--- src/rtl/regfile_param.sv ---
// Parameterised register file with two registered read ports, one write port, same-cycle forwarding and a sequenced clear.
// Read latency 1 cycle; no backpressure -- while busy the clear sequence owns the array and we/re/clr are dropped.
module regfile_param #(
    parameter int DATA_W   = 24,
    parameter int ADDR_W   = 3,
    parameter int ZERO_REG = 1,
    parameter int BYPASS   = 1
) (
    input  logic              clk,
    input  logic              rst,
    input  logic [ADDR_W-1:0] rs,
    input  logic [ADDR_W-1:0] rt,
    input  logic [ADDR_W-1:0] rd,
    input  logic [DATA_W-1:0] dataIn,
    input  logic              we,
    input  logic              re,
    input  logic              clr,
    output logic [DATA_W-1:0] dataOutA,
    output logic [DATA_W-1:0] dataOutB,
    output logic              valid,
    output logic              busy
);
    localparam int NREGS = 2 ** ADDR_W;

    typedef enum logic {IDLE, CLEAR} state_t;

    state_t            state_q, state_d;
    logic [ADDR_W-1:0] cnt_q, cnt_d;
    logic [DATA_W-1:0] regs_q [NREGS];
    logic [DATA_W-1:0] dout_a_q, dout_a_d;
    logic [DATA_W-1:0] dout_b_q, dout_b_d;
    logic              valid_q, valid_d;
    logic              wr_en;
    logic              clr_en;
    logic              rd_is_zero;

    // Index 0 is a constant when ZERO_REG is set, so it never forwards either.
    function automatic logic [DATA_W-1:0] read_val(
        input logic [ADDR_W-1:0] idx,
        input logic [DATA_W-1:0] stored,
        input logic              wr,
        input logic [ADDR_W-1:0] widx,
        input logic [DATA_W-1:0] wdat
    );
        logic [DATA_W-1:0] v;
        v = stored;
        if ((ZERO_REG != 0) && (idx == '0))
            v = '0;
        else if ((BYPASS != 0) && wr && (idx == widx))
            v = wdat;
        return v;
    endfunction

    assign rd_is_zero = (ZERO_REG != 0) && (rd == '0);

    always_comb begin
        state_d  = state_q;
        cnt_d    = cnt_q;
        dout_a_d = dout_a_q;
        dout_b_d = dout_b_q;
        valid_d  = 1'b0;
        wr_en    = 1'b0;
        clr_en   = 1'b0;
        case (state_q)
            IDLE: begin
                if (clr) begin
                    state_d = CLEAR;
                    cnt_d   = '0;
                end else begin
                    wr_en = we && !rd_is_zero;
                    if (re) begin
                        dout_a_d = read_val(rs, regs_q[rs], wr_en, rd, dataIn);
                        dout_b_d = read_val(rt, regs_q[rt], wr_en, rd, dataIn);
                        valid_d  = 1'b1;
                    end
                end
            end
            CLEAR: begin
                clr_en = 1'b1;
                if (cnt_q == ADDR_W'(NREGS - 1)) begin
                    state_d = IDLE;
                    cnt_d   = '0;
                end else begin
                    cnt_d = cnt_q + ADDR_W'(1);
                end
            end
            default: begin
                state_d = IDLE;
                cnt_d   = '0;
            end
        endcase
    end

    always_ff @(posedge clk or posedge rst) begin
        if (rst) begin
            state_q  <= IDLE;
            cnt_q    <= '0;
            dout_a_q <= '0;
            dout_b_q <= '0;
            valid_q  <= 1'b0;
        end else begin
            state_q  <= state_d;
            cnt_q    <= cnt_d;
            dout_a_q <= dout_a_d;
            dout_b_q <= dout_b_d;
            valid_q  <= valid_d;
        end
    end

    always_ff @(posedge clk or posedge rst) begin
        if (rst) begin
            for (int i = 0; i < NREGS; i++)
                regs_q[i] <= '0;
        end else if (clr_en) begin
            regs_q[cnt_q] <= '0;
        end else if (wr_en) begin
            regs_q[rd] <= dataIn;
        end
    end

    assign dataOutA = dout_a_q;
    assign dataOutB = dout_b_q;
    assign valid    = valid_q;
    assign busy     = (state_q == CLEAR);
endmodule

--- config.mk ---
export PLATFORM = asap7
export DESIGN_NAME = regfile_param
export DESIGN_NICKNAME = d
export VERILOG_FILES = /design/src/rtl/regfile_param.sv
export SDC_FILE = /design/constraint.sdc
export NUM_CORES = 1
export LEC_CHECK = 0
export BUFFER_PORTS_ARGS = -buffer_cell BUFx4_ASAP7_75t_R
export CAP_MARGIN = 20
export CORE_MARGIN = 1
export CORE_UTILIZATION = 35
export CORNER = TC
export DETAILED_ROUTE_END_ITERATION = 8
export PLACE_DENSITY_LB_ADDON = 0.2
export SLEW_MARGIN = 20
export SYNTH_ARGS = -nofsm -noshare
export SYNTH_HDL_FRONTEND = slang
export SYNTH_SLANG_ARGS = --single-unit
--- constraint.sdc ---
# times in ps, capacitances in fF
create_clock -name clk -period 1637 [get_ports clk]
set_input_delay 409.25 -clock clk [delete_from_list [all_inputs] [get_ports clk]]
set_output_delay 409.25 -clock clk [all_outputs]
set_load 0.5 [all_outputs]
==> results of run 1 <==
-- power breakdown --
group          switching (mW)  internal [mW]  total, mW  leakage, nW
clock                  0.0640         0.0830      0.147         10.0
combinational           0.104         0.0855      0.189          107
sequential             0.0228          0.175      0.197         35.5
total                   0.191          0.343      0.534          152
-- worst register-to-register path, stage by stage, from the launching register on --
cell	delay, ps
DFFASRHQNx1	87
INVx2	39
NOR2x1	18
BUFx3	66
AND5x2	110
NOR2x1	121
AO22x2	72
-- per-layer routing --
metal | GRT usage (%) | vias up
M1 | - | 5281
M2 | 26.62 | 9112
M3 | 19.26 | 1069
M4 | 2.144 | 90
M5 | 1.538 | 0
M6 | 0 | 0
M7 | 0 | -
-- worst max-delay path by stage --
stage	startpoint	to	cells after the start
6_report	rt[1]	dataOutB[8]	7
4_1_cts	rt[1]	dataOutB[8]	7
5_1_grt	rt[1]	dataOutB[8]	7
3_5_place_dp	rt[1]	dataOutB[8]	7
3_3_place_gp	rt[1]	dataOutB[8]	5
2_1_floorplan	rst	busy	1
-- area by class of cell --
type | count | area, µm² | area share, %
multi-input cells | 776 | 84.27 | 37.76
repair buffers | 109 | 12.22 | 5.475
well taps | 176 | 5.132 | 2.300
clock buffers | 28 | 6.619 | 2.966
flip-flops and latches | 245 | 92.87 | 41.62
inverters | 257 | 11.33 | 5.076
tie cells | 245 | 10.72 | 4.802
-- sequential cells by signal, summed over array words and instances, names as in the netlist --
signal	flops
dataOutA	24
dataOutB	24
valid	1
regs_q	192
cnt_q	3
busy	1
-- cell families (layout without fill, tap and decap cells) --
kind of cell              Yosys count  in the layout  synth area share [%]
xor gates and xnor gates            8              8                0.6440
buffers and inverters             388            394                 11.06
AOI/OAI and AO/OA                 417            417                 25.03
DFF                               245            245                 46.62
and+or+nand+nor                   351            351                 16.62
other                               1            245               0.02195
-- placed cells by master, fill, tap and decap left out, drive strengths merged, types with 48 or more instances in the layout --
master,instances
BUF,137
AO32,144
NAND2,193
DFFASRHQN,245
INV,257
TIEHI,245
OR5,48
OR3,53
AO22,72
OA211,192
-- metrics by stage --
stage	power (mW)	hold WS, ps
2_1_floorplan	0.3266	57.11
3_3_place_gp	0.3809	59.63
3_5_place_dp	0.3886	59.10
4_1_cts	0.5344	59.24
5_1_grt	0.5522	60.68
6_report	0.5337	58.70
==> key figures, run 1 <==
STA
  • RSZ-0062 raised after global routing: no
  • Setup TNS: 0 ps
  • Setup Skew: approximately 10 ps
  • Min Tclk post-route: between 700 and 800 ps
  • Final setup vio count: 0
  • Tightest Pin Transition: 275.3 ps
  • Hold Vio Cnt, Final: 0
  • Setup ws final: 891.6 ps
  • Post-route clock period utilization: between 40% and 50%
  • Slew headroom: between 10% and 20%
  • Fmax: 1342 MHz
  • Max-slew violations: 0

Synthesis
  • Prevailing post-synth register cell: DFFASRHQNx1
  • Synth warnings: 1
  • Fraction of registers with async set or reset after synthesis: 100.0%
  • Sequential area share after synthesis: about 47%
  • Unique masters post-synth: 32
  • Post-synth top area share: a little under half
  • Ranking of synthesized cells by area: DFFASRHQNx1 47%, OA211x2 11%, AO32x1 8.4%
  • Synth Register Bits: about 250
  • Synth area leader: DFFASRHQNx1
  • Syn avg cell area: between 0.1 and 0.15 µm²
  • Mapped Area: approximately 200 µm²
  • Synthesized instance count: between 1,000 and 1,500
  • Synth top cells by count: 255 x INVx1, 245 x DFFASRHQNx1, 192 x NAND2x1, 192 x OA211x2, 144 x AO32x1
  • Most frequent cell after synthesis: INVx1

Clock tree
  • Cts bufs inserted: 16
  • Clk buf depth: 3
  • Clk root buf: BUFx8
  • Resized cells post-CTS: 0
  • # hold bufs at CTS: 0
  • Clock Latency Late Sink: approximately 87 ps
  • Clock H-tree levels: 1
  • Post-CTS Setup Bufs: 0
  • Clock slew at reported path FFs: ~15 ps
  • CTS sink count: 245
  • CTS tree: built

Place
  • Inst Count DP: 1,806
  • Routability Congestion: 0.5360
  • IO buf count: 87
  • Placed inst area: ~220 µm²
  • Post-Place Worst Slack: 807.6 ps
  • Hpwl dp: ~3200 µm

Floorplan
  • Initial Utilization: around a third
  • Rows: 88
  • DIE AREA: between 600 and 700 µm²
  • Core ar.: about 570 µm²
  • Die width: between 20 and 30 µm
  • # IOs: 88
  • Die height: 25.86 µm

Setup path
  • Slowest CP cell: BUFx3
  • Crit. End Element: flop
  • RR Startpoint: busy
  • Critical path's top delay family: buffers and inverters
  • Buffers & Inverters on Critical Path: 5
  • FF-to-FF End: regs_q[77]
  • Crit path DAT: 819 ps
  • Critical Path RT: roughly 1700 ps
  • R2R setup slack: roughly 1100 ps
  • Crit-path most repeated cell: BUFx6f
  • Largest fanout on the critical path: 65
  • Worst r2r path cells: 6
  • WS Path Type: in2reg
  • Crit-path cells: BUFx4 -> INVx3 -> BUFx3 -> AOI21x1 -> BUFx6f -> BUFx6f -> AO32x1
  • CP max stage delay: just over 90 ps
  • Startpoint types: input pin

Routing
  • Routed vias: around 16,000
  • WL M3: roughly 2600 µm
  • DRC: 0
  • Via/cell ratio: 8.471
  • Wire length per cell: ~3.1 µm
  • Top Layer Used: M5
  • M4 routed WL: approximately 600 µm
  • TritonRoute pass-1 iters: 4
  • M2 WL: 2384 µm
  • 1st-iter DRT viols: about 400
  • Final WL: ~5800 µm
  • Antenna-violating nets left: 0

Finish
  • Final core utilization: about two fifths
  • # diodes: 0
  • Final nets: about 1,700
  • Post-Layout Cell Count: ~1,800
  • Fillers: between 2,000 and 3,000
  • Share of cells above drive strength 1: 22.59%
  • Area growth from synthesis to layout: 12.01%
  • Post-route cell area: approximately 220 µm²

GRT
  • Vias in the first global route: 13,273
  • Wire length of the first global-routing pass: 8304 µm
  • Global Route Usage Sum: 10.10%
  • Total gr overflow: 0
  • Largest net degree at the start of global routing: 119

Power and ir drop
  • Maximum VDD drop: about 1.0 mV
  • Pwr per Cell Area: ~2400 nW/µm²
  • Leak pwr: around 150 nW

Hold path
  • Worst hold start: regs_q[169]
  • Hold Path End: regs_q[169]
  • Hold path depth: 1
  • Worst hold path class: reg2reg

Run status
  • Status: finished, final reports clean

Run
  • Max_cap viols: 0
No activity file was read; power rests on OpenSTA's default activity.
==> inputs of run 2 (changes only) <==
Clock period 1637 ps to 690 ps, I/O delays scaled along.
==> run 2 against run 1 <==
  * Register-to-register slack lost 870 ps
  * Critical path depth fell by 2
  * Routed wire length up 0.73%
  * Cell count barely moved
  * Clock skew down 2.1 ps
  * Via count increased by 0.30%
  * Worst setup slack worse by 670 ps
  * Critical endpoint is now regs_q[126]
==> key figures, run 2 (synthesized netlist as in run 1, its figures left out) <==
Run status
  • Status: finished, final reports clean

Setup path
  • Startpoint types: input pin
  • Crit-path cells: BUFx4 -> AND2x4 -> AND5x2 -> NOR2x1 -> AO22x1
  • Largest fanout on the critical path: 52
  • WS Path Type: in2reg
  • Crit path from: rd[1]
  • CP max stage delay: 114 ps
  • Critical Path RT: ~760 ps
  • Buffers & Inverters on Critical Path: 1
  • Crit path DAT: between 500 and 600 ps
  • Critical path's top delay family: simple AND/OR/NAND/NOR gates
  • R2R setup slack: between 200 and 250 ps
  • Slowest CP cell: NOR2x1
  • RR Startpoint: busy
  • Crit. End Element: flop

Routing
  • Wire length per cell: 3.156 µm
  • Routed vias: ~16,000
  • TritonRoute pass-1 iters: 4
  • Final WL: approximately 5800 µm
  • DRC: 0
  • 1st-iter DRT viols: 465
  • Via/cell ratio: 8.491
  • Antenna-violating nets left: 0

Clock tree
  • Post-CTS Setup Bufs: 0
  • Clk buf depth: 3
  • Clk root buf: BUFx8
  • Clock slew at reported path FFs: 18 ps
  • CTS tree: built
  • # hold bufs at CTS: 0
  • Resized cells post-CTS: 0
  • Clock Latency Late Sink: around 86 ps
  • Clock H-tree levels: 1
  • Cts bufs inserted: 16
  • CTS sink count: 245

Hold path
  • Worst hold start: regs_q[168]
  • Worst hold path class: reg2reg

STA
  • Setup Skew: between 8 and 9 ps
  • Post-route clock period utilization: 68.24%
  • Min Tclk post-route: 470.9 ps
  • Setup ws final: about 220 ps
  • RSZ-0062 raised after global routing: no
  • Final setup vio count: 0
  • Tightest Pin Transition: 240.3 ps
  • Slew headroom: between 20% and 30%
  • Setup TNS: 0 ps
  • Hold Vio Cnt, Final: 0
  • Max-slew violations: 0
  • Fmax: ~2100 MHz

Place
  • Routability Congestion: between 0.5 and 0.6
  • Post-Place Worst Slack: roughly 140 ps
  • IO buf count: between 80 and 90
  • Hpwl dp: approximately 3300 µm
  • Inst Count DP: 1,807

Finish
  • Fillers: 2,848
  • Area growth from synthesis to layout: 12.18%
  • Top reg by flops: regs_q
  • Post-Layout Cell Count: between 1,500 and 2,000
  • Max reg flops: about 190
  • Share of cells above drive strength 1: 22.64%
  • Most frequent cells in the layout: 254 x INVx1, 245 x DFFASRHQNx1, 245 x TIEHIx1
  • Final core utilization: approximately two fifths
  • Final nets: 1,689
  • # diodes: 0
  • Commonest non-fill, non-tap cell in the layout: INVx1

GRT
  • Vias in the first global route: 13,344
  • Wire length of the first global-routing pass: approximately 8400 µm
  • Total gr overflow: 0
  • Global Route Usage Sum: about a tenth
  • Largest net degree at the start of global routing: 102

Power and ir drop
  • Switching share of power: approximately 36%
  • Seq pwr share: 36.8%
  • Sw power: ~0.45 mW
  • Clock share of power: approximately 28%
  • Leak pwr: approximately 150 nW
  • Pwr per Cell Area: between 5000 and 6000 nW/µm²
  • Pint: about 0.82 mW
  • Combinational share of power: 35.3%
  • Maximum VDD drop: just under 2 mV

Floorplan
  • Rows: slightly below 90
  • Die height: 25.86 µm
  • # IOs: 88
  • Die width: around 26 µm
  • Core ar.: between 500 and 600 µm²
  • Initial Utilization: 35.21%
  • DIE AREA: approximately 670 µm²

Run
  • Max_cap viols: 0
==> run 2: changes by cell type in the layout (fill, tap and decap cells not counted) <==
cell and delta:
BUFx2 -3, BUFx6f +2, INVx3 +2, BUFx3 -1, BUFx8 +1, INVx4 -1, INVx6 +1
==> run 2: routing by layer <==
metal  vias up  track usage [%]  share of wire, %  wire, µm
M7           -          0.01665                 0         0
M6           0          0.02790                 0         0
M5           2            1.783               2.3       134
M4         111            1.793                10       587
M3        1125            20.35                48      2762
M2        9077            25.76                40      2312
M1        5283                -                 -         -
==> run 2: area by class of cell <==
class / count / area, µm² / area share (%)
multi-input cells: 776 / 84.27 / 37.71
clock buffers: 26 / 6.576 / 2.942
flip-flops and latches: 245 / 92.87 / 41.56
well taps: 176 / 5.132 / 2.296
repair buffers: 110 / 12.42 / 5.558
inverters: 257 / 11.36 / 5.082
tie cells: 245 / 10.72 / 4.795
clock inverters: 2 / 0.1458 / 0.06524
==> run 2: stage by stage <==
step / total power [mW] / cell area (µm²) / hold slack, ps
6_report: 1.270 / 223.5 / 59.04
5_1_grt: 1.315 / 223.5 / 59.66
4_1_cts: 1.273 / 222.6 / 58.96
3_5_place_dp: 0.9227 / 215.9 / 59.00
3_3_place_gp: 0.9037 / 214.7 / 59.48
2_1_floorplan: 0.7739 / 209.9 / 57.11
==> run 2: worst paths after layout <==
kind                            depth (start not counted)     endpoint
min in group asynchronous                               2  dataOutB[5]
worst max register to register                          4  regs_q[126]
worst min register to register                          1  regs_q[168]
worst min-delay path                                    1  regs_q[168]
worst max-delay path                                    5  regs_q[126]
max in group asynchronous                               4     cnt_q[2]
==> run 2: worst reg2reg max path, stage delays in order, from the launching register on <==
cell and delay (ps):
DFFASRHQNx1 86, AND2x4 67, AND5x2 101, NOR2x1 116, AO22x1 71
==> run 2: power groups by stage <==
stage / clock [mW] / sequential (mW) / combinational (mW)
global route: 0.368 / 0.473 / 0.474
CTS: 0.357 / 0.468 / 0.448
global placement: 0 / 0.474 / 0.429
floorplan: 0 / 0.464 / 0.310
detailed placement: 0 / 0.475 / 0.447
finish: 0.353 / 0.468 / 0.449
==> inputs of run 3 (changes only) <==
Clock period 690 ps to 420 ps, I/O delays scaled along.
==> run 3 against run 2 <==
  * Sequential power rose by 64%
  * Hold slack got worse by 20 ps
  * Design area up 0.64%
  * Clock power increased by 62%
  * Total power up 64%
  * Combinational power up 66%
  * Flip-flop and latch count unchanged
  * Clock skew grew 1.4 ps
  * Cell count is 1.2% higher
  * Core utilization rose by 0.25 points
  * Critical path depth shrank 3
  * Critical path type is now reg2out
  * Largest cell class unchanged
==> key figures, run 3 (synthesized netlist as in run 1, its figures left out) <==
Run status
  • Status: finished, final reports clean

STA
  • Min Tclk post-route: 355.7 ps
  • Setup Skew: ~9.5 ps
  • Slew headroom: 36.26%
  • Hold Vio Cnt, Final: 0
  • RSZ-0062 raised after global routing: no
  • Post-route clock period utilization: around 85%
  • Setup ws final: roughly 64 ps
  • Tightest Pin Transition: 204.0 ps
  • Final setup vio count: 0
  • Max-slew violations: 0
  • Fmax: roughly 2800 MHz
  • Hold_ws: about 39 ps
  • Setup TNS: 0 ps

Setup path
  • Slowest CP cell: DFFASRHQNx1
  • CP max stage delay: around 87 ps
  • Critical Path RT: roughly 320 ps
  • Critical path's top delay family: flip-flops
  • Startpoint types: flop
  • FF-to-FF End: dataOutA[4]
  • Crit-path cells: INVx2 -> BUFx4
  • Buffers & Inverters on Critical Path: 2
  • RR Startpoint: busy
  • Crit path from: busy
  • Crit path DAT: roughly 250 ps
  • Worst r2r path cells: 5
  • Largest fanout on the critical path: 12
  • Crit. End Element: output port
  • WS Path Type: reg2out
  • R2R setup slack: between 70 and 80 ps

Clock tree
  • Clock H-tree levels: 1
  • Post-CTS Setup Bufs: 0
  • CTS tree: built
  • CTS sink count: roughly 250
  • Resized cells post-CTS: 0
  • Clk buf depth: 3
  • Clock slew at reported path FFs: 17 ps
  • Cts bufs inserted: 17
  • Clk root buf: BUFx8
  • # hold bufs at CTS: 0
  • Clock Latency Late Sink: between 80 and 90 ps

Power and ir drop
  • Clock share of power: between 20 and 30%
  • Sw power: 0.7668 mW
  • Total Power: roughly 2.1 mW
  • Leak pwr: ~150 nW
  • Combinational share of power: between 30% and 40%
  • Maximum VDD drop: roughly 3.4 mV
  • Pint: 1.318 mW
  • Seq pwr share: between 30% and 40%
  • Switching share of power: 36.77%
  • Pwr per Cell Area: 9271 nW/µm²

Floorplan
  • Core ar.: about 570 µm²
  • DIE AREA: approximately 670 µm²
  • Die height: 25.86 µm
  • Initial Utilization: between 30% and 40%
  • # IOs: between 80 and 90
  • Rows: 88
  • Die width: approximately 26 µm

GRT
  • Global route hottest layer: M2
  • Vias in the first global route: between 10,000 and 15,000
  • Routing usage on M2: roughly 27%
  • Global Route Usage Sum: between 10% and 20%
  • Total gr overflow: 0
  • Largest net degree at the start of global routing: just under 100
  • GR Util M3: 21.04%
  • Wire length of the first global-routing pass: ~8700 µm
  • M4 Use GR: about 2.3%

Finish
  • Area growth from synthesis to layout: 12.89%
  • Final nets: between 1,500 and 2,000
  • # diodes: 0
  • Share of cells above drive strength 1: 23.65%
  • Post-route cell area: between 200 and 250 µm²
  • Top reg by flops: regs_q
  • Max reg flops: between 150 and 200
  • Most frequent cells in the layout: 254 x INVx1, 245 x DFFASRHQNx1, 245 x TIEHIx1
  • Commonest non-fill, non-tap cell in the layout: INVx1

Place
  • IO buf count: between 80 and 90
  • Post-Place Worst Slack: roughly 54 ps
  • Routability Congestion: roughly 0.55
  • Placed inst area: between 200 and 250 µm²
  • Hpwl dp: ~3400 µm

Routing
  • Wire length per cell: 3.268 µm
  • TritonRoute pass-1 iters: 4
  • 1st-iter DRT viols: 402
  • Via/cell ratio: 8.607
  • Routed vias: about 16,000
  • Final WL: 6076 µm
  • Antenna-violating nets left: 0
  • DRC: 0

Hold path
  • Worst hold path class: in2async

Run
  • Max_cap viols: 0
run 3: stage by stage:
stage                     cells  util, %
after floorplan            1654        -
final                      1859    39.75
after detailed placement   1830    38.58
after CTS                  1859    39.75
after global placement     1830    38.58
after global routing       1859    39.75
run 3: power by group through the flow:
| stage | Combinational [mW] | Sequential [mW] | Clock, mW |
|---|---|---|---|
| floorplan | 0.509 | 0.761 | 0 |
| global placement | 0.739 | 0.780 | 0 |
| global route | 0.782 | 0.776 | 0.598 |
| detailed placement | 0.743 | 0.781 | 0 |
| CTS | 0.745 | 0.770 | 0.577 |
| finish | 0.745 | 0.769 | 0.571 |
run 3: cell type report:
type	count	area, µm²
Fill cell	2757	340.9
Sequential cell	245	92.87
Multi-Input combinational cell	776	84.27
Timing Repair Buffer	131	13.97
Inverter	257	11.36
Tie cell	245	10.72
Clock buffer	23	6.022
Tap cell	176	5.132
Clock inverter	6	0.5832
run 3: how the worst max path moves through the flow:
stage                        to  cells after the start
global placement    dataOutA[5]                      6
detailed placement  dataOutA[1]                      6
CTS                        busy                      2
floorplan                  busy                      1
global route               busy                      2
finish                     busy                      2
run 3: worst reg2reg max path: cells and delay by family, from the launching register on:
family                 cells  stage delay, ps
DFF                        1              86
and+or+nand+nor            2             122
buffers and inverters      2              58
AOI/OAI and AO/OA          1              58
run 3: routing by layer:
layer  vias to the layer above  routed length [µm]
M1                        5327                   -
M7                           -                   0
M3                        1177                2871
M2                        9384                2404
M5                           2                  95
M6                           0                   0
M4                         110                 704
